This run uses the ASAP7 PDK with modified .lib files. The gates' delay, capacitance and power values were changed, so the results differ from those of the original ASAP7. The other PDK files (.lef, .gds, wire RC) are unchanged.

File: src/rtl/decoder_10b8b.sv
// decoder_10b8b: registered 8b/10b symbol decoder with running-disparity tracking.
// Splits each 10-bit symbol into its 6b (abcdei) and 4b (fghj) sub-blocks.
// It decodes both sub-blocks, flags K characters, code violations and disparity
// violations, and keeps the running disparity in a register.
// Optional feature: define DEC_ERR_CNT_EN to add a saturating 16-bit error
// counter (CNT_CLR / ERR_CNT).
module decoder_10b8b #(
    parameter logic RD_INIT = 1'b0
) (
    input  logic        CLK,
    input  logic        RST_N,
    input  logic        IVAL,
    input  logic [9:0]  DI,
    output logic        OVAL,
    output logic [7:0]  DO,
    output logic        KO,
    output logic        CERR,
    output logic        DERR,
    output logic        RD
`ifdef DEC_ERR_CNT_EN
    ,
    input  logic        CNT_CLR,
    output logic [15:0] ERR_CNT
`endif
);

    logic [5:0] code6;
    logic [3:0] code4;
    logic [3:0] code4Eff;
    logic [2:0] ones6;
    logic [2:0] ones4;
    logic [4:0] dec5;
    logic [2:0] dec3;
    logic       kNext;
    logic       cerrNext;
    logic       derrNext;
    logic       rdMid;
    logic       rdNext;

    function automatic logic [2:0] countOnes6(input logic [5:0] v);
        countOnes6 = {2'b00, v[0]} + {2'b00, v[1]} + {2'b00, v[2]}
                   + {2'b00, v[3]} + {2'b00, v[4]} + {2'b00, v[5]};
    endfunction

    function automatic logic [2:0] countOnes4(input logic [3:0] v);
        countOnes4 = {2'b00, v[0]} + {2'b00, v[1]} + {2'b00, v[2]} + {2'b00, v[3]};
    endfunction

    assign code6 = DI[9:4];
    assign code4 = DI[3:0];
    assign ones6 = countOnes6(code6);
    assign ones4 = countOnes4(code4);

    // K28 on the RD+ side (110000) carries a complemented fghj, so it is un-inverted before lookup
    assign code4Eff = (code6 == 6'b110000) ? ~code4 : code4;

    // 6b sub-block lookup: abcdei to EDCBA, both disparity variants map to the same value
    always_comb begin
        dec5 = 5'd0;
        case (code6)
            6'b100111, 6'b011000: dec5 = 5'd0;
            6'b011101, 6'b100010: dec5 = 5'd1;
            6'b101101, 6'b010010: dec5 = 5'd2;
            6'b110001:            dec5 = 5'd3;
            6'b110101, 6'b001010: dec5 = 5'd4;
            6'b101001:            dec5 = 5'd5;
            6'b011001:            dec5 = 5'd6;
            6'b111000, 6'b000111: dec5 = 5'd7;
            6'b111001, 6'b000110: dec5 = 5'd8;
            6'b100101:            dec5 = 5'd9;
            6'b010101:            dec5 = 5'd10;
            6'b110100:            dec5 = 5'd11;
            6'b001101:            dec5 = 5'd12;
            6'b101100:            dec5 = 5'd13;
            6'b011100:            dec5 = 5'd14;
            6'b010111, 6'b101000: dec5 = 5'd15;
            6'b011011, 6'b100100: dec5 = 5'd16;
            6'b100011:            dec5 = 5'd17;
            6'b010011:            dec5 = 5'd18;
            6'b110010:            dec5 = 5'd19;
            6'b001011:            dec5 = 5'd20;
            6'b101010:            dec5 = 5'd21;
            6'b011010:            dec5 = 5'd22;
            6'b111010, 6'b000101: dec5 = 5'd23;
            6'b110011, 6'b001100: dec5 = 5'd24;
            6'b100110:            dec5 = 5'd25;
            6'b010110:            dec5 = 5'd26;
            6'b110110, 6'b001001: dec5 = 5'd27;
            6'b001110:            dec5 = 5'd28;
            6'b101110, 6'b010001: dec5 = 5'd29;
            6'b011110, 6'b100001: dec5 = 5'd30;
            6'b101011, 6'b010100: dec5 = 5'd31;
            6'b001111, 6'b110000: dec5 = 5'd28;
            default:              dec5 = 5'd0;
        endcase
    end

    // 4b sub-block lookup: fghj to HGF, primary and alternate x.7 both decode to 7
    always_comb begin
        dec3 = 3'd0;
        case (code4Eff)
            4'b1011, 4'b0100:                   dec3 = 3'd0;
            4'b1001:                            dec3 = 3'd1;
            4'b0101:                            dec3 = 3'd2;
            4'b1100, 4'b0011:                   dec3 = 3'd3;
            4'b1101, 4'b0010:                   dec3 = 3'd4;
            4'b1010:                            dec3 = 3'd5;
            4'b0110:                            dec3 = 3'd6;
            4'b1110, 4'b0001, 4'b0111, 4'b1000: dec3 = 3'd7;
            default:                            dec3 = 3'd0;
        endcase
    end

    // K detection plus code-table membership of the 6b/4b pair
    always_comb begin
        logic valid6;
        logic valid4;
        logic pos6;
        logic neg6;
        logic pairOk;
        logic kx7Code;

        kx7Code = (code6 == 6'b111010) || (code6 == 6'b110110) ||
                  (code6 == 6'b101110) || (code6 == 6'b011110) ||
                  (code6 == 6'b000101) || (code6 == 6'b001001) ||
                  (code6 == 6'b010001) || (code6 == 6'b100001);
        kNext = (code6 == 6'b001111) || (code6 == 6'b110000) ||
                (((code4 == 4'b0111) || (code4 == 4'b1000)) && kx7Code);

        valid6 = (ones6 >= 3'd2) && (ones6 <= 3'd4) &&
                 (code6 != 6'b111100) && (code6 != 6'b000011);
        valid4 = (ones4 >= 3'd1) && (ones4 <= 3'd3);

        // A 6b code that leaves the line at RD+ must be followed by an RD+ 4b code, and vice versa
        pos6 = (ones6 > 3'd3) || (code6 == 6'b000111);
        neg6 = (ones6 < 3'd3) || (code6 == 6'b111000);
        pairOk = 1'b1;
        if (pos6 && ((ones4 > 3'd2) || (code4 == 4'b1100))) begin
            pairOk = 1'b0;
        end
        if (neg6 && ((ones4 < 3'd2) || (code4 == 4'b0011))) begin
            pairOk = 1'b0;
        end

        // Alternate x.7 only follows the specific 6b codes that would otherwise create a run of five
        if ((code4 == 4'b0111) &&
            !((code6 == 6'b100011) || (code6 == 6'b010011) || (code6 == 6'b001011) ||
              (code6 == 6'b000101) || (code6 == 6'b001001) || (code6 == 6'b010001) ||
              (code6 == 6'b100001) || (code6 == 6'b110000))) begin
            pairOk = 1'b0;
        end
        if ((code4 == 4'b1000) &&
            !((code6 == 6'b110100) || (code6 == 6'b101100) || (code6 == 6'b011100) ||
              (code6 == 6'b111010) || (code6 == 6'b110110) || (code6 == 6'b101110) ||
              (code6 == 6'b011110) || (code6 == 6'b001111))) begin
            pairOk = 1'b0;
        end
        if ((code4 == 4'b1110) &&
            ((code6 == 6'b100011) || (code6 == 6'b010011) ||
             (code6 == 6'b001011) || (code6 == 6'b110000))) begin
            pairOk = 1'b0;
        end
        if ((code4 == 4'b0001) &&
            ((code6 == 6'b110100) || (code6 == 6'b101100) ||
             (code6 == 6'b011100) || (code6 == 6'b001111))) begin
            pairOk = 1'b0;
        end

        cerrNext = !valid6 || !valid4 || !pairOk;
    end

    // Disparity check of each sub-block against the running disparity it starts from
    always_comb begin
        logic derr6;
        logic derr4;

        derr6 = (!RD && (ones6 < 3'd3)) || (RD && (ones6 > 3'd3)) ||
                (RD && (code6 == 6'b000111)) || (!RD && (code6 == 6'b111000));
        if (ones6 > 3'd3) begin
            rdMid = 1'b1;
        end else if (ones6 < 3'd3) begin
            rdMid = 1'b0;
        end else begin
            rdMid = RD;
        end

        derr4 = (!rdMid && (ones4 < 3'd2)) || (rdMid && (ones4 > 3'd2)) ||
                (rdMid && (code4 == 4'b0011)) || (!rdMid && (code4 == 4'b1100));
        if (ones4 > 3'd2) begin
            rdNext = 1'b1;
        end else if (ones4 < 3'd2) begin
            rdNext = 1'b0;
        end else begin
            rdNext = rdMid;
        end

        derrNext = derr6 || derr4;
    end

    // Output and running-disparity registers, loaded only on symbol cycles
    always_ff @(posedge CLK or negedge RST_N) begin
        if (!RST_N) begin
            OVAL <= 1'b0;
            DO   <= 8'h00;
            KO   <= 1'b0;
            CERR <= 1'b0;
            DERR <= 1'b0;
            RD   <= RD_INIT;
        end else begin
            OVAL <= IVAL;
            if (IVAL) begin
                DO   <= {dec3, dec5};
                KO   <= kNext;
                CERR <= cerrNext;
                DERR <= derrNext;
                RD   <= rdNext;
            end
        end
    end

`ifdef DEC_ERR_CNT_EN
    // Saturating count of erroneous symbols; clear wins over a same-cycle increment
    always_ff @(posedge CLK or negedge RST_N) begin
        if (!RST_N) begin
            ERR_CNT <= 16'h0000;
        end else if (CNT_CLR) begin
            ERR_CNT <= 16'h0000;
        end else if (IVAL && (cerrNext || derrNext) && (ERR_CNT != 16'hFFFF)) begin
            ERR_CNT <= ERR_CNT + 16'd1;
        end
    end
`endif

endmodule

File: config.mk
export PLATFORM = asap7
export DESIGN_NAME = decoder_10b8b
export DESIGN_NICKNAME = d
export VERILOG_FILES = /design/src/rtl/decoder_10b8b.sv
export SDC_FILE = /design/constraint.sdc
export NUM_CORES = 1
export LEC_CHECK = 0
export BC_NLDM_LIB_FILES = /design/modified/asap7sc7p5t_AO_RVT_FF_nldm_211120.lib /design/modified/asap7sc7p5t_INVBUF_RVT_FF_nldm_220122.lib /design/modified/asap7sc7p5t_OA_RVT_FF_nldm_211120.lib /design/modified/asap7sc7p5t_SIMPLE_RVT_FF_nldm_211120.lib /design/modified/asap7sc7p5t_SEQ_RVT_FF_nldm_220123.lib
export CAP_MARGIN = 20
export CORE_MARGIN = 3
export CORE_UTILIZATION = 35
export CORNER = BC
export CTS_CLUSTER_SIZE = 14
export DETAILED_ROUTE_END_ITERATION = 6
export DONT_BUFFER_PORTS = 1
export PLACE_DENSITY = 0.63
export SLEW_MARGIN = 0
export SYNTH_ARGS = -nofsm -noshare
export SYNTH_HDL_FRONTEND = slang
export SYNTH_SLANG_ARGS = --single-unit
File: constraint.sdc
# times in ps, capacitances in fF
create_clock -name CLK -period 690 [get_ports CLK]
set_clock_uncertainty 15 [all_clocks]
set_input_delay 207 -clock CLK [delete_from_list [all_inputs] [get_ports CLK]]
set_output_delay 207 -clock CLK [all_outputs]
set_load 2 [all_outputs]
File: asap7_excerpts/config.mk
# From asap7/config.mk (excerpt)
# A value set with ?= is a default, which the design's own settings replace.
export DONT_USE_CELLS          = *x1p*_ASAP7* *xp*_ASAP7*
export DONT_USE_CELLS          += SDF* ICG*
export MIN_ROUTING_LAYER       ?= M2
export MIN_CLK_ROUTING_LAYER   ?= M4
export MAX_ROUTING_LAYER       ?= M7
File: asap7_excerpts/tech.lef
# From asap7/lef/asap7_tech_1x_201209.lef (excerpt)
LAYER M1
  TYPE ROUTING ;
  DIRECTION VERTICAL ;
  PITCH 0.036 ;
  WIDTH 0.018 ;
END M1
LAYER M2
  TYPE ROUTING ;
  DIRECTION HORIZONTAL ;
  WIDTH 0.018 ;
  PITCH 0.045 0.036 ;
END M2
LAYER M3
  TYPE ROUTING ;
  DIRECTION VERTICAL ;
  PITCH 0.036 ;
  WIDTH 0.018 ;
END M3
LAYER M4
  TYPE ROUTING ;
  DIRECTION HORIZONTAL ;
  PITCH 0.048 ;
  WIDTH 0.024 ;
END M4
LAYER M5
  TYPE ROUTING ;
  DIRECTION VERTICAL ;
  PITCH 0.048 ;
  WIDTH 0.024 ;
END M5
LAYER M6
  TYPE ROUTING ;
  DIRECTION HORIZONTAL ;
  PITCH 0.064 ;
  WIDTH 0.032 ;
END M6
LAYER M7
  TYPE ROUTING ;
  DIRECTION VERTICAL ;
  PITCH 0.064 ;
  WIDTH 0.032 ;
  TYPE ROUTING ;
  DIRECTION VERTICAL ;
END M7
# From asap7/lef/asap7sc7p5t_28_R_1x_220121a.lef (excerpt)
SITE asap7sc7p5t
  CLASS CORE ;
  SIZE 0.054 BY 0.270 ;
END asap7sc7p5t
File: asap7_excerpts/setRC.tcl
# From asap7/setRC.tcl (excerpt)
# Resistance in kohm and capacitance in fF, per um of wire. Final timing uses extracted values instead.
set_layer_rc -layer M2 -resistance 4.62311E-02 -capacitance 1.84542E-01
set_layer_rc -layer M3 -resistance 3.63251E-02 -capacitance 1.53955E-01
set_layer_rc -layer M4 -resistance 2.03083E-02 -capacitance 1.89434E-01
set_layer_rc -layer M5 -resistance 1.93005E-02 -capacitance 1.71593E-01
set_layer_rc -layer M6 -resistance 1.18619E-02 -capacitance 1.76146E-01
set_layer_rc -layer M7 -resistance 1.25311E-02 -capacitance 1.47030E-01
set_wire_rc -signal -resistance 3.23151E-02 -capacitance 1.73323E-01
set_wire_rc -clock -resistance 5.13971E-02 -capacitance 1.44549E-01
File: asap7_excerpts/modified/cells.lib
/* modified .lib: these are not the original PDK's values */
/* Excerpt of the modified library that the flow read. It holds, for a selection of cell families,
   the type with the most total area after synthesis (run 1). Some cells of the worst setup path
   after layout (run 1) are included. Some of that path's arcs have their delay table, with only the
   index points near the path's slews and loads. Where several tables fit an arc's edges, the
   slowest sets its delay; tables that set no delay on this path are left out. The other tables are
   samples, cut to their first index points. Units and nominal conditions, the same in each file,
   are given once. Everything else is left out. */
/* /design/modified/asap7sc7p5t_AO_RVT_FF_nldm_211120.lib (modified) */
library (asap7sc7p5t_AO_RVT_FF_nldm_211120) {
  delay_model : table_lookup;
  capacitive_load_unit (1,ff);
  leakage_power_unit : "1pW";
  time_unit : "1ps";
  voltage_unit : "1V";
  nom_voltage : 0.77;
  lu_table_template (delay_template_7x7_x1) {
    variable_1 : input_net_transition;
    variable_2 : total_output_net_capacitance;
  }
  power_lut_template (power_template_7x7_x1) {
    variable_1 : input_transition_time;
    variable_2 : total_output_net_capacitance;
  }
  cell (AO21x1_ASAP7_75t_R) {
    area : 0.08748;
    leakage_power () {
      value : 96.7778;
    }
    pin (Y) {
      direction : output;
      function : "(A1 * A2) + (B)";
      internal_power () {
        related_pin : "B";
        when : "(!A1 * !A2)";
        rise_power (power_template_7x7_x1) {
          index_1 ("5, 10, 20");
          index_2 ("0.72, 1.44");
          values ( \
            "0.183108, 0.191722", \
            "0.174316, 0.181404", \
            "0.169168, 0.175593" \
          );
        }
      }
    }
    pin (A1) {
      direction : input;
      capacitance : 0.694409;
    }
    pin (A2) {
      direction : input;
      capacitance : 0.710274;
    }
    pin (B) {
      direction : input;
      capacitance : 0.710599;
    }
  }
  cell (AO32x1_ASAP7_75t_R) {
    area : 0.11664;
    pin (Y) {
      direction : output;
      function : "(A1 * A2 * A3) + (B1 * B2)";
      timing () {
        related_pin : "A1";
        timing_sense : positive_unate;
        timing_type : combinational;
        when : "(A2 * A3 * B1 * !B2)";
        cell_fall (delay_template_7x7_x1) {
          index_1 ("10, 20");
          index_2 ("0.72, 1.44");
          values ( \
            "28.7733, 32.2039", \
            "31.8525, 35.298" \
          );
        }
      }
    }
    pin (A1) {
      direction : input;
      capacitance : 0.622645;
    }
    pin (A2) {
      direction : input;
      capacitance : 0.526105;
    }
    pin (A3) {
      direction : input;
      capacitance : 0.579542;
    }
    pin (B1) {
      direction : input;
      capacitance : 0.544218;
    }
    pin (B2) {
      direction : input;
      capacitance : 0.49626;
    }
  }
}
/* /design/modified/asap7sc7p5t_INVBUF_RVT_FF_nldm_220122.lib (modified) */
library (asap7sc7p5t_INVBUF_RVT_FF_nldm_211120) {
  lu_table_template (delay_template_7x7_x1) {
    variable_1 : input_net_transition;
    variable_2 : total_output_net_capacitance;
  }
  cell (BUFx2_ASAP7_75t_R) {
    area : 0.0729;
    leakage_power () {
      value : 72.1922;
    }
    pin (Y) {
      direction : output;
      function : "A";
    }
    pin (A) {
      direction : input;
      capacitance : 0.646287;
    }
  }
  cell (BUFx3_ASAP7_75t_R) {
    area : 0.08748;
    pin (Y) {
      direction : output;
      function : "A";
      timing () {
        related_pin : "A";
        timing_sense : positive_unate;
        timing_type : combinational;
        cell_rise (delay_template_7x7_x1) {
          index_1 ("20, 40, 80, 160");
          index_2 ("1.44, 2.88, 5.76, 11.52");
          values ( \
            "23.58, 26.0676, 30.3877, 38.2312", \
            "28.9015, 31.4815, 35.8501, 43.8312", \
            "35.7749, 38.5283, 43.0147, 51.0261", \
            "44.3177, 47.3862, 52.234, 60.2268" \
          );
        }
      }
    }
    pin (A) {
      direction : input;
      capacitance : 0.776735;
    }
  }
  cell (INVx1_ASAP7_75t_R) {
    area : 0.04374;
    leakage_power () {
      value : 22.5052;
    }
    pin (Y) {
      direction : output;
      function : "!A";
      timing () {
        related_pin : "A";
        timing_sense : negative_unate;
        timing_type : combinational;
        cell_rise (delay_template_7x7_x1) {
          index_1 ("5, 10");
          index_2 ("0.72, 1.44, 2.88");
          values ( \
            "5.0451, 6.96343, 10.7198", \
            "6.48081, 8.59696, 12.3364" \
          );
        }
      }
    }
    pin (A) {
      direction : input;
      capacitance : 0.74525;
    }
  }
}
/* /design/modified/asap7sc7p5t_OA_RVT_FF_nldm_211120.lib (modified) */
library (asap7sc7p5t_OA_RVT_FF_nldm_211120) {
  lu_table_template (delay_template_7x7_x1) {
    variable_1 : input_net_transition;
    variable_2 : total_output_net_capacitance;
  }
  power_lut_template (power_template_7x7_x1) {
    variable_1 : input_transition_time;
    variable_2 : total_output_net_capacitance;
  }
  cell (OA21x2_ASAP7_75t_R) {
    area : 0.10206;
    leakage_power () {
      value : 119.577;
    }
    pin (Y) {
      direction : output;
      function : "(A1 * B) + (A2 * B)";
      internal_power () {
        related_pin : "B";
        when : "(!A1 * A2)";
        rise_power (power_template_7x7_x1) {
          index_1 ("5, 10");
          index_2 ("1.44, 2.88, 5.76");
          values ( \
            "0.258687, 0.270658, 0.283999", \
            "0.251658, 0.262835, 0.276884" \
          );
        }
      }
    }
    pin (A1) {
      direction : input;
      capacitance : 0.797681;
    }
    pin (A2) {
      direction : input;
      capacitance : 0.836552;
    }
    pin (B) {
      direction : input;
      capacitance : 0.820854;
    }
  }
  cell (OA31x2_ASAP7_75t_R) {
    area : 0.2187;
    pin (Y) {
      direction : output;
      function : "(A1 * B1) + (A2 * B1) + (A3 * B1)";
      timing () {
        related_pin : "A2";
        timing_sense : positive_unate;
        timing_type : combinational;
        cell_fall (delay_template_7x7_x1) {
          index_1 ("10, 20, 40, 80");
          index_2 ("1.44, 2.88");
          values ( \
            "24.8937, 28.3736", \
            "27.8332, 31.3294", \
            "32.1961, 35.8244", \
            "38.5491, 42.4006" \
          );
        }
      }
    }
    pin (A1) {
      direction : input;
      capacitance : 1.26015;
    }
    pin (A2) {
      direction : input;
      capacitance : 1.2657;
    }
    pin (A3) {
      direction : input;
      capacitance : 1.49471;
    }
    pin (B1) {
      direction : input;
      capacitance : 0.717452;
    }
  }
}
/* /design/modified/asap7sc7p5t_SIMPLE_RVT_FF_nldm_211120.lib (modified) */
library (asap7sc7p5t_SIMPLE_RVT_FF_nldm_250407) {
  lu_table_template (delay_template_7x7) {
    variable_1 : input_net_transition;
    variable_2 : total_output_net_capacitance;
  }
  cell (AND2x2_ASAP7_75t_R) {
    area : 0.08748;
    cell_leakage_power : 122.462;
    leakage_power () {
      value : 122.462;
    }
    pin (Y) {
      direction : output;
      function : "(A * B)";
      timing () {
        related_pin : "A";
        timing_sense : positive_unate;
        timing_type : combinational;
        cell_rise (delay_template_7x7) {
          index_1 ("5, 10");
          index_2 ("1.44, 2.88");
          values ( \
            "16.7122, 19.5738", \
            "17.8277, 20.6866" \
          );
        }
      }
    }
    pin (A) {
      direction : input;
      capacitance : 0.531595;
    }
    pin (B) {
      direction : input;
      capacitance : 0.54239;
    }
  }
  cell (FAx1_ASAP7_75t_R) {
    area : 0.20412;
    cell_leakage_power : 109.073;
    leakage_power () {
      value : 109.073;
    }
    pin (CON) {
      direction : output;
      function : "(!A * !B) + (!A * !CI) + (!B * !CI)";
    }
    pin (SN) {
      direction : output;
      function : "(A * B * !CI) + (A * !B * CI) + (!A * B * CI) + (!A * !B * !CI)";
      timing () {
        related_pin : "A";
        timing_sense : non_unate;
        timing_type : combinational;
        cell_rise (delay_template_7x7) {
          index_1 ("80, 160");
          index_2 ("0.72, 1.44, 2.88");
          values ( \
            "64.3919, 82.4587, 116.438", \
            "74.5825, 95.1284, 133.237" \
          );
        }
      }
    }
    pin (A) {
      direction : input;
      capacitance : 2.28847;
    }
    pin (B) {
      direction : input;
      capacitance : 2.51102;
    }
    pin (CI) {
      direction : input;
      capacitance : 1.84944;
    }
  }
  cell (NAND2x1_ASAP7_75t_R) {
    area : 0.08748;
    cell_leakage_power : 81.0553;
    leakage_power () {
      value : 81.0553;
    }
    pin (Y) {
      direction : output;
      function : "(!A) + (!B)";
      timing () {
        related_pin : "A";
        timing_sense : negative_unate;
        timing_type : combinational;
        cell_rise (delay_template_7x7) {
          index_1 ("5, 10");
          index_2 ("0.72, 1.44");
          values ( \
            "8.60798, 10.8305", \
            "10.4273, 12.6631" \
          );
        }
      }
    }
    pin (A) {
      direction : input;
      capacitance : 1.40267;
    }
    pin (B) {
      direction : input;
      capacitance : 1.40471;
    }
  }
  cell (NOR2x1_ASAP7_75t_R) {
    area : 0.08748;
    cell_leakage_power : 52.7538;
    leakage_power () {
      value : 52.7538;
    }
    pin (Y) {
      direction : output;
      function : "(!A * !B)";
    }
    pin (A) {
      direction : input;
      capacitance : 1.26375;
    }
    pin (B) {
      direction : input;
      capacitance : 1.28086;
    }
  }
  cell (NOR2x2_ASAP7_75t_R) {
    area : 0.1458;
    pin (Y) {
      direction : output;
      function : "(!A * !B)";
      timing () {
        related_pin : "B";
        timing_sense : negative_unate;
        timing_type : combinational;
        cell_fall (delay_template_7x7) {
          index_1 ("20, 40");
          index_2 ("1.44, 2.88");
          values ( \
            "15.8149, 20.4488", \
            "19.907, 25.9307" \
          );
        }
      }
    }
    pin (A) {
      direction : input;
      capacitance : 2.44564;
    }
    pin (B) {
      direction : input;
      capacitance : 2.58283;
    }
  }
  cell (OR4x1_ASAP7_75t_R) {
    area : 0.10206;
    cell_leakage_power : 59.4124;
    leakage_power () {
      value : 59.4124;
    }
    pin (Y) {
      direction : output;
      function : "(A) + (B) + (C) + (D)";
      timing () {
        related_pin : "D";
        timing_sense : positive_unate;
        timing_type : combinational;
        cell_fall (delay_template_7x7) {
          index_1 ("10, 20");
          index_2 ("0.72, 1.44, 2.88");
          values ( \
            "42.5613, 47.2198, 54.837", \
            "45.0013, 49.6726, 57.2895" \
          );
        }
      }
    }
    pin (A) {
      direction : input;
      capacitance : 0.834301;
    }
    pin (B) {
      direction : input;
      capacitance : 0.779329;
    }
    pin (C) {
      direction : input;
      capacitance : 0.777664;
    }
    pin (D) {
      direction : input;
      capacitance : 0.800663;
    }
  }
  cell (TIEHIx1_ASAP7_75t_R) {
    area : 0.04374;
    cell_leakage_power : 1.1416;
    leakage_power () {
      value : 1.1416;
    }
    pin (H) {
      direction : output;
      function : "1";
    }
  }
  cell (XOR2x2_ASAP7_75t_R) {
    area : 0.16038;
    cell_leakage_power : 184.532;
    leakage_power () {
      value : 184.532;
    }
    pin (Y) {
      direction : output;
      function : "(A * !B) + (!A * B)";
      timing () {
        related_pin : "A";
        timing_sense : non_unate;
        timing_type : combinational;
        cell_rise (delay_template_7x7) {
          index_1 ("5, 10");
          index_2 ("1.44, 2.88");
          values ( \
            "35.2064, 39.1465", \
            "37.4427, 41.3892" \
          );
        }
      }
    }
    pin (A) {
      direction : input;
      capacitance : 0.955993;
    }
    pin (B) {
      direction : input;
      capacitance : 1.03847;
    }
  }
}
/* /design/modified/asap7sc7p5t_SEQ_RVT_FF_nldm_220123.lib (modified) */
library (asap7sc7p5t_SEQ_RVT_FF_nldm_220123) {
  lu_table_template (delay_template_7x7) {
    variable_1 : input_net_transition;
    variable_2 : total_output_net_capacitance;
  }
  power_lut_template (passive_power_template_7x1) {
    variable_1 : input_transition_time;
  }
  cell (DFFASRHQNx1_ASAP7_75t_R) {
    area : 0.37908;
    leakage_power () {
      value : 184.951;
    }
    pin (QN) {
      direction : output;
      function : "IQN";
      timing () {
        related_pin : "CLK";
        timing_sense : non_unate;
        timing_type : rising_edge;
        cell_rise (delay_template_7x7) {
          index_1 ("5, 10");
          index_2 ("0.72, 1.44");
          values ( \
            "48.3965, 53.0233", \
            "50.3813, 55.0213" \
          );
        }
      }
    }
    pin (CLK) {
      direction : input;
      capacitance : 0.674224;
      internal_power () {
        when : "(!D * !RESETN * !SETN * !QN)";
        rise_power (passive_power_template_7x1) {
          index_1 ("5, 10");
          values ( \
            "0.337845, 0.332957" \
          );
        }
      }
    }
    pin (D) {
      direction : input;
      capacitance : 0.835395;
    }
    pin (RESETN) {
      direction : input;
      capacitance : 1.0759;
    }
    pin (SETN) {
      direction : input;
      capacitance : 1.56038;
    }
    ff (IQN,IQNN) {
      clear : "!SETN";
      clocked_on : "CLK";
      next_state : "!D";
      preset : "!RESETN";
    }
  }
}
Results with the modified .lib:
# ---- Word-level counts from Yosys, hierarchy flattened
# Memory sizes are Yosys's and may differ from the RTL's. A register that Yosys moved wholly into a read port is not among the register bits.
# Cells that the tools add are included.
dict set report classes {
  n_eq_ne 26
  n_lt_le_gt_ge 8
  n_mux 11
  add_sub_neg 8
  bitwise_logic 1
  n_reduce_logical 67
}
# cell count
set ops {}
lappend ops {{== test 6 bit, second input constant} 9}
lappend ops {{logical OR 1 bit} 39}
lappend ops {{== test 6 x 5 -> 1 bit, second input constant} 4}
lappend ops {{logical AND 1 bit} 19}
lappend ops {{== test 6 x 4 -> 1 bit, second input constant} 3}
lappend ops {{adder 3 x 1 -> 3 bit} 4}
lappend ops {{== test 4 bit, second input constant} 3}
lappend ops {{== test 6 x 3 -> 1 bit, second input constant} 2}
lappend ops {{two-way mux 1 bit} 10}
lappend ops {{logical NOT 1 bit} 9}
lappend ops {{adder 2 x 1 -> 3 bit} 2}
lappend ops {{greater-than comparator 3 x 2 -> 1 bit, second input constant} 2}
lappend ops {{less-than comparator 3 x 2 -> 1 bit, second input constant} 2}
lappend ops {{!= test 6 x 2 -> 1 bit, second input constant} 1}
lappend ops {{!= test 6 bit, second input constant} 1}
lappend ops {{adder 1 x 1 -> 2 bit} 2}
lappend ops {{== test 4 x 1 -> 1 bit, second input constant} 1}
lappend ops {{== test 4 x 2 -> 1 bit, second input constant} 1}
lappend ops {{== test 4 x 3 -> 1 bit, second input constant} 1}
lappend ops {{two-way mux 4 bit} 1}
lappend ops {{NOT 4 bit} 1}
lappend ops {{greater-or-equal comparator 3 x 1 -> 1 bit, second input constant} 1}
lappend ops {{greater-or-equal comparator 3 x 2 -> 1 bit, second input constant} 1}
lappend ops {{less-or-equal comparator 3 x 2 -> 1 bit, second input constant} 1}
lappend ops {{less-or-equal comparator 3 bit, second input constant} 1}
dict set report totals {
  elab_cells 128
  register_bits 5
  mem_bits_ro 368
  n_memories 2
  inputBits 13
  output_inout_bits 13
}
# memory words word_bits read_ports rd_clocked_by_memory_dff write_ports line_no
set memory_table {}
lappend memory_table {{(name not given)} 64 5 1 1 0 60} ;# case (code6)
lappend memory_table {{(name not given)} 16 3 1 1 0 101} ;# case (code4Eff)

# ---- Logic depth before layout (Yosys ltp)
# Gate-level depths: netlist (run 1).
dict set report depth {
  depth_word 16
  mapped_depth 9
  mapped_depth_nobuf 8
}

# ---- Worst setup path before layout (run 1)
# OpenSTA, ideal clock, no wires.
dict set report synth_timing {
  path_kind {in2reg}
  from {input DI[5]}
  to {register CERR}
  path_buffers 0
  setup_ps 8.4
  path_slack_ps -28.0
  required_time_ps 666.6
  stages 8
  arrival_ps 694.5
  cell_sequence {FAx1 > FAx1 > NOR2x2 > MAJx2 > OR2x2 > AO32x1 > OR4x1 > OA31x2}
}
dict set report synth_between {
  elab_chain_len 16
  word_cells_on_any_way 68
  cone_classes {add/sub (5); order compare (4); eq/ne (20); mux (6); reduce/logical (33)}
}
# item line_no
set synth_lines {}
lappend synth_lines {{from (decl)} 13} ;# input logic [9:0] DI,
lappend synth_lines {{adder 1 x 1 -> 2 bit, or another cell as far along} 41} ;# countOnes6 = {2'b00, v[0]} + {2'b00, v[1]} + {2'b00, v[2]}
lappend synth_lines {{adder 2 x 1 -> 3 bit / logical OR 1 bit (equally long branches)} {41, 147, 159}}
lappend synth_lines {{adder 3 x 1 -> 3 bit / logical OR 1 bit (equally long branches)} {42, 147, 159}}
lappend synth_lines {{adder 3 x 1 -> 3 bit / logical OR 1 bit (equally long branches)} {42, 147}}
lappend synth_lines {{adder 3 x 1 -> 3 bit / logical OR 1 bit (equally long branches)} {42, 148}}
lappend synth_lines {{greater-than comparator 3 x 2 -> 1 bit / logical OR 1 bit (equally long branches)} {135, 148}}
lappend synth_lines {{logical OR 1 bit (on tied branches)} {135, 148}}
lappend synth_lines {{logical AND 1 bit / logical OR 1 bit (equally long branches)} {138, 149}}
lappend synth_lines {{two-way mux 1 bit / logical NOT 1 bit (equally long branches)} {138, 147}}
lappend synth_lines {{two-way mux 1 bit / logical AND 1 bit (equally long branches)} {141, 146}}
lappend synth_lines {{two-way mux 1 bit} 146} ;# if ((code4 == 4'b0111) &&
lappend synth_lines {{two-way mux 1 bit} 152} ;# if ((code4 == 4'b1000) &&
lappend synth_lines {{two-way mux 1 bit} 158} ;# if ((code4 == 4'b1110) &&
lappend synth_lines {{two-way mux 1 bit} 163} ;# if ((code4 == 4'b0001) &&
lappend synth_lines {{logical NOT 1 bit} 169} ;# cerrNext = !valid6 || !valid4 || !pairOk;
lappend synth_lines {{logical OR 1 bit *} 169}
lappend synth_lines {{to (signal assigned)} 214} ;# CERR <= cerrNext;
lappend synth_lines {{to (decl)} 17} ;# output logic CERR,
# Mark *: on every way between the ends. The rest lies on a longest branch, timed or not.
# A chain may end at the register's enable or synchronous reset.

# ---- Final worst setup path (run 1)
dict set report layout_timing {
  from {input DI[7]}
  to {register CERR}
}
dict set report layout_between {
  elab_chain_len 16
  word_cells_on_any_way 66
  cone_classes {add/sub (3); order compare (4); eq/ne (20); mux (6); reduce/logical (33)}
}
# item line_no
set layout_lines {}
lappend layout_lines {{branches (longest 15 deep; another with adder 3 x 1 -> 3 bit)} -}
lappend layout_lines {{logical OR 1 bit *} 169}
# Every way passes the cells marked *.

# ---- Cells and area after synthesis (run 1), for the excerpt's cell types
# cell_type count total_area_um2
set synth_cell_usage {}
lappend synth_cell_usage {DFFASRHQNx1 13 4.928}
lappend synth_cell_usage {AO21x1 24 2.100}
lappend synth_cell_usage {OA21x2 15 1.531}
lappend synth_cell_usage {AND2x2 17 1.487}
lappend synth_cell_usage {INVx1 26 1.137}
lappend synth_cell_usage {NAND2x1 13 1.137}
lappend synth_cell_usage {NOR2x1 12 1.050}
lappend synth_cell_usage {BUFx2 12 0.875}
lappend synth_cell_usage {OR4x1 8 0.816}
lappend synth_cell_usage {FAx1 3 0.612}
lappend synth_cell_usage {AO32x1 5 0.583}
lappend synth_cell_usage {OA31x2 2 0.437}
lappend synth_cell_usage {BUFx3 4 0.350}
lappend synth_cell_usage {XOR2x2 2 0.321}
lappend synth_cell_usage {NOR2x2 2 0.292}
lappend synth_cell_usage {TIEHIx1 1 0.044}
lappend synth_cell_usage {{other types (23)} 84 9.550}
lappend synth_cell_usage {{all cells} 243 27.250}

# ---- Worst setup path after layout (run 1), arc by arc
# Extracted parasitics: loads include the wires, and delays are computed at the effective capacitance, not at the whole load.
dict set report layout_launch {
  path_kind {in2reg}
  port_arrival_ps 207.0
}
# cell_type arc edge_in_out wire_delay_in_ps input_slew_ps load_fF cell_delay_ps out_arrival_ps
set layout_path_arcs {}
lappend layout_path_arcs {FAx1 {CI -> CON} {fall -> rise} 2.3 7.2 4.50 61.1 270.4}
lappend layout_path_arcs {FAx1 {CON -> SN} {rise -> fall} 0.0 118.8 2.32 56.4 326.8}
lappend layout_path_arcs {FAx1 {A -> SN} {fall -> rise} 0.1 88.8 0.85 68.7 395.6}
lappend layout_path_arcs {BUFx3 {A -> Y} {rise -> rise} 0.1 70.8 4.63 39.5 435.1}
lappend layout_path_arcs {NOR2x2 {B -> Y} {rise -> fall} 0.3 21.3 2.12 18.3 453.7}
lappend layout_path_arcs {MAJx2 {C -> Y} {fall -> fall} 0.1 19.8 1.81 42.9 496.8}
lappend layout_path_arcs {OR2x2 {B -> Y} {fall -> fall} 0.1 22.0 0.66 32.2 529.1}
lappend layout_path_arcs {AO32x1 {A1 -> Y} {fall -> fall} 0.0 10.1 1.00 30.1 559.2}
lappend layout_path_arcs {OR4x1 {D -> Y} {fall -> fall} 0.1 14.3 1.52 48.6 607.9}
lappend layout_path_arcs {OA31x2 {A2 -> Y} {fall -> fall} 0.2 23.1 0.87 27.1 635.2}
dict set report layout_capture {
  arrival_ps 635.3
  required_time_ps 722.3
  path_slack_ps 87.0
}

Results with the modified .lib:
==> out/qor.txt, run 1 <==
Critical-path top delay cell - FAx1
Avg Inst Size Synth - 0.112 sq um
Leading cell type in the layout, fill and taps excluded - INVx1
Final Wtd Congestion - 0.515
Ranking of synthesized cells by area - DFFASRHQNx1, AO21x1, OA21x2
CTS tree - done
CP Launch Type - input port
Terminus of the critical flop-to-flop path - RD
Crit path from - DI[7]
Pre-CTS WS - 28.1 ps
Final Cycle Share - 0.874
WP data required - 722 ps
Yosys Warn Count - 1
DRT Wirelength - 643 microns
Filler cells - 403
Number of global-route vias before repair - 1926
Area of the die - 220 sq um
DR WL M4 - 74 microns
Largest stage delay on the critical path - 118 ps
Cell variety after synth - 39
Synth Cell Area - 27.3 sq um
Routed Antenna Nets - 0
Pwr Density - 4050 mW/mm^2
Sw power - 0.0000426 W
Max-slew headroom - 0.521
Worst-path clk slew - 31 ps
CTS H-tree depth - 1
Critical Path, Cell by Cell - FAx1 -> FAx1 -> BUFx3 -> NOR2x2 -> MAJx2 -> OR2x2 -> AO32x1 -> OR4x1 -> OA31x2
Final Max Tran Viols - 0
Share of cells above drive strength 1 - 0.271
Port-buffer cells - 0
Fin area - 28.2 sq um
Drt via density - 7.47
Rows - 31
WL/cell - 2.13 microns
Post-route insts no fill - 302
Worst r2r path cells - 6
Async SR Flop Fraction - 1.00
Synth Instances - 243
Grt ovf - 0
Maxcap violations - 0
VDD IR max - 807 uV
Largest net degree at the start of global routing - 28
CP Capture Point - CERR
RSZ-0062 raised after global routing - no
First-pass GRT wire length - 998 microns
Top Family by Delay on Critical Path - adder cells
Main synth FF type - DFFASRHQNx1
Core ar. - 73.2 sq um
Clock power share - 0.200
Resized cells post-CTS - 0
M3 routed WL - 268 microns
Clock buffer depth - 2
Residual DRC - 0
Status - finished clean
NumNets Final - 257
Die W - 14.8 microns
Final setup fails - 0
Sequential share of the synthesized area - 0.181
Most frequent cells in the layout - INVx1, AO21x1, AND2x2
Min Tclk post-route - 603 ps
Total CTS buffers - 3
Die H - 14.8 microns
Slew @ Worst Pin - 153 ps
Clock Root Buffer - BUFx2
Flops & latches, synth - 13
Hold-fix buffers, CTS - 0
Fmax - 1.66 GHz
Clock latency on the worst-skew pair - 50 ps
Antenna fix cells - 0
First-pass DRT Iterations - 4
Clk sinks - 13
FF-to-FF setup slack - 424 ps
Critical Path Fanout Max - 26
Final WS setup - 87.0 ps
Leakage - 16.3 nW
Final Hold Violating Endpoints - 0
M2 Wirelength - 272 microns
Synth area leader - DFFASRHQNx1
Sw Ratio - 0.373
DPL Wire Length - 492 microns
DP Cell Count - 298
Initial detailed-routing violation count - 96
I/O pins - 26
Area growth syn-to-layout - 3.42%
Synth top area share - 0.181
CP Class - in -> reg
Worst EP arrival - 635 ps
Vias - 2257
Comb pwr share - 0.518
Post-CTS setup buffer count - 0
Initial Util - 0.372
GRT Resource Usage Total - 0.0334
Hold Path Class - reg -> reg
Internal power - 0.0000716 W
Critical Path Most Common Cell - FAx1
Reg power frac - 0.282
Worst path depth - 9
Dpl cell area - 27.9 sq um
Critical Path Sink Type - register
Buf+Inv Stages, Crit Path - 1
RR Startpoint - RD
==> through the flow <==
stage	total power, W	setup TNS [ps]	util	hold WS, ps
2_1_floorplan	0.0000960	-24.1	-	37.8
3_3_place_gp	0.0000921	0	0.381	39.8
3_5_place_dp	0.0000925	0	0.381	42.0
4_1_cts	0.000115	0	0.385	41.4
5_1_grt	0.000118	0	0.385	43.2
6_report	0.000114	0	0.385	40.1
==> kinds of logic after synthesis <==
group,count (synthesis),share of synthesized area
AOI/OAI and AO/OA,79,0.332
DFF,13,0.181
other,1,0.00161
and+or+nand+nor,94,0.322
xor gates and xnor gates,3,0.0177
buffers and inverters,48,0.113
adders and majority gates,5,0.0321
==> synth_stat cells (2+ instances only) <==
master and count:
AND2x2 17, AND3x1 12, AND4x1 10, AND5x1 2, AO21x1 24, AO221x1 6
AO22x1 4, AO32x1 5, AOI211x1 2, AOI21x1 5, AOI22x1 2, BUFx2 12
BUFx3 4, BUFx4f 2, BUFx6f 3, DFFASRHQNx1 13, FAx1 3, INVx1 26
MAJx2 2, NAND2x1 13, NOR2x1 12, NOR2x2 2, OA211x2 7, OA21x2 15
OA31x2 2, OAI21x1 4, OR2x2 6, OR3x1 9, OR4x1 8, XOR2x2 2
==> per-layer routing <==
layer / up-vias / part of all wire / GRT usage
M7: - / 0 / 0
M5: 0 / 0.042 / 0.00993
M4: 17 / 0.12 / 0.0136
M6: 0 / 0 / 0
M1: 849 / - / -
M2: 1231 / 0.42 / 0.0840
M3: 160 / 0.42 / 0.0556
==> power by group through the flow <==
stage / logic, W / clock network [W] / registers, W
final: 0.0000592 / 0.0000228 / 0.0000322
after global routing: 0.0000618 / 0.0000235 / 0.0000325
after CTS: 0.0000596 / 0.0000228 / 0.0000322
after detailed placement: 0.0000596 / 0 / 0.0000329
after global placement: 0.0000592 / 0 / 0.0000329
after floorplan: 0.0000635 / 0 / 0.0000326
==> registers in the layout (all words and copies together), names as in the netlist <==
signal,count
KO,1
OVAL,1
CERR,1
DERR,1
DO,8
RD,1
==> how the worst min path moves through the flow <==
stage                     cells past startpoint  slack [ps]  end  startpoint
final                                         1          40   KO          KO
after global routing                          1          43   KO          KO
after CTS                                     1          41   KO          KO
after detailed placement                      1          42   KO          KO
after global placement                        1          40   KO          KO
after floorplan                               1          38   KO          KO
==> area by class of cell <==
type,instances,area [sq um],share of cell area
multi-input cells,181,19.2,0.681
flip-flops and latches,13,4.93,0.175
well taps,62,1.81,0.0641
inverters,27,1.20,0.0424
tie cells,13,0.569,0.0202
clock buffers,4,0.321,0.0114
repair buffers,2,0.175,0.00621
(Power assumes the default switching activity.)
==> run 2: changes to the inputs <==
--- a/config.mk
+++ b/config.mk
@@ -7,6 +7,7 @@
 export LEC_CHECK = 0
 export BC_NLDM_LIB_FILES = /design/modified/asap7sc7p5t_AO_RVT_FF_nldm_211120.lib /design/modified/asap7sc7p5t_INVBUF_RVT_FF_nldm_220122.lib /design/modified/asap7sc7p5t_OA_RVT_FF_nldm_211120.lib /design/modified/asap7sc7p5t_SIMPLE_RVT_FF_nldm_211120.lib /design/modified/asap7sc7p5t_SEQ_RVT_FF_nldm_220123.lib
 export CAP_MARGIN = 20
+export CORE_ASPECT_RATIO = 1.75
 export CORE_MARGIN = 3
 export CORE_UTILIZATION = 35
 export CORNER = BC
Results with the modified .lib:
==> out/qor.txt, run 2 (synthesis gave the netlist of run 1 again) <==
Sw power - 0.0000418 W
Residual DRC - 0
Worst EP arrival - 656 ps
Filler cells - 429
CTS tree - done
Number of global-route vias before repair - 1924
Initial Util - 0.362
Vias - 2174
DPL Wire Length - 509 microns
Post-CTS setup buffer count - 0
WP data required - 728 ps
Die H - 17.7 microns
Clock latency on the worst-skew pair - 57 ps
Leakage - 16.3 nW
Fmax - 1.62 GHz
Min-delay src - KO
Antenna fix cells - 0
First-pass DRT Iterations - 3
CTS H-tree depth - 1
Hold Path Class - reg -> reg
Final WS setup - 72.2 ps
FF-to-FF setup slack - 429 ps
Hold-fix buffers, CTS - 0
Worst r2r path cells - 6
Core ar. - 75.3 sq um
Grt ovf - 0
RSZ-0062 raised after global routing - no
Critical Path Fanout Max - 19
GRT Resource Usage Total - 0.0328
Clk sinks - 13
Maxcap violations - 0
Clock Root Buffer - BUFx4
NumNets Final - 256
Largest net degree at the start of global routing - 28
VDD IR max - 789 uV
RR Startpoint - RD
Resized cells post-CTS - 0
Worst-path clk slew - 21 ps
Area of the die - 224 sq um
Total CTS buffers - 3
Hold slack final - 41.8 ps
Drt via density - 6.73
CP Class - in -> reg
Pre-CTS WS - -50.5 ps
First-pass GRT wire length - 977 microns
Final Hold Violating Endpoints - 0
Final Cycle Share - 0.895
Most flops, register - DO
Area growth syn-to-layout - 5.78%
Final setup fails - 0
Die W - 12.7 microns
Final Wtd Congestion - 0.516
DRT Wirelength - 635 microns
Leading cell type in the layout, fill and taps excluded - INVx1
WL/cell - 1.97 microns
Min Tclk post-route - 618 ps
Comb pwr share - 0.494
Reg power frac - 0.271
Clock buffer depth - 2
Terminus of the critical flop-to-flop path - RD
Initial detailed-routing violation count - 87
Max reg flops - 8
WHS Endpoint - KO
Clock power share - 0.234
Utilization after layout - 0.383
Sw Ratio - 0.353
Final Max Tran Viols - 0
CP Launch Type - input port
Post-Route Setup TNS - 0 ps
Most frequent cells in the layout - INVx1, AO21x1, AND2x2
Hold depth - 1
Routed Antenna Nets - 0
Share of cells above drive strength 1 - 0.268
Port-buffer cells - 0
Slew @ Worst Pin - 158 ps
Total power - 0.000118 W
I/O pins - 26
Max-slew headroom - 0.507
Rows - 42
Internal power - 0.0000765 W
Pwr Density - 4110 mW/mm^2
Critical Path Sink Type - register
Status - finished clean
==> run 2: changes by cell type in the layout (fill, tap and decap cells not counted) <==
cell,before,now
BUFx2,3,0
BUFx4,1,4
BUFx3,2,1
==> run 2: how the worst max path moves through the flow <==
stage,slack (ps),cells past startpoint,endpoint,from
2_1_floorplan,-24,8,CERR,DI[5]
3_3_place_gp,-40,8,CERR,DI[5]
3_5_place_dp,-50,8,CERR,DI[5]
4_1_cts,12,8,CERR,DI[5]
5_1_grt,61,9,CERR,DI[5]
6_report,72,9,CERR,DI[5]
==> run 2: metal layers <==
metal | wire length (microns) | global-route usage
M5 | 27 | 0.0141
M6 | 0 | 0
M2 | 207 | 0.0608
M3 | 346 | 0.0725
M7 | 0 | 0
M4 | 54 | 0.0105
==> run 2: layout make-up <==
type	count	area (sq um)	share of cell area
clock buffer	4	0.408	0.0142
inverter	27	1.20	0.0415
multi-input combinational	181	19.2	0.666
sequential	13	4.93	0.171
tap	84	2.45	0.0850
tie	13	0.569	0.0197
timing repair buffer	1	0.0875	0.00303
==> run 2: power groups by stage <==
stage	clock [W]	combinational [W]	sequential, W
3_5_place_dp	0	0.0000582	0.0000328
2_1_floorplan	0	0.0000635	0.0000326
4_1_cts	0.0000280	0.0000583	0.0000321
3_3_place_gp	0	0.0000579	0.0000328
6_report	0.0000277	0.0000585	0.0000321
5_1_grt	0.0000289	0.0000613	0.0000324
==> run 2: worst max-delay path: stages <==
cell,delay (ps)
FAx1,119
FAx1,89
BUFx3,39
NOR2x2,19
MAJx2,43
OR2x2,32
AO32x1,30
OR4x1,47
OA31x2,27
==> run 2: stage by stage <==
stage                     instances  instance area (sq um)
after global placement          318                   28.3
after CTS                       322                   28.7
final                           323                   28.8
after floorplan                 255                   27.8
after global routing            323                   28.8
after detailed placement        318                   28.3
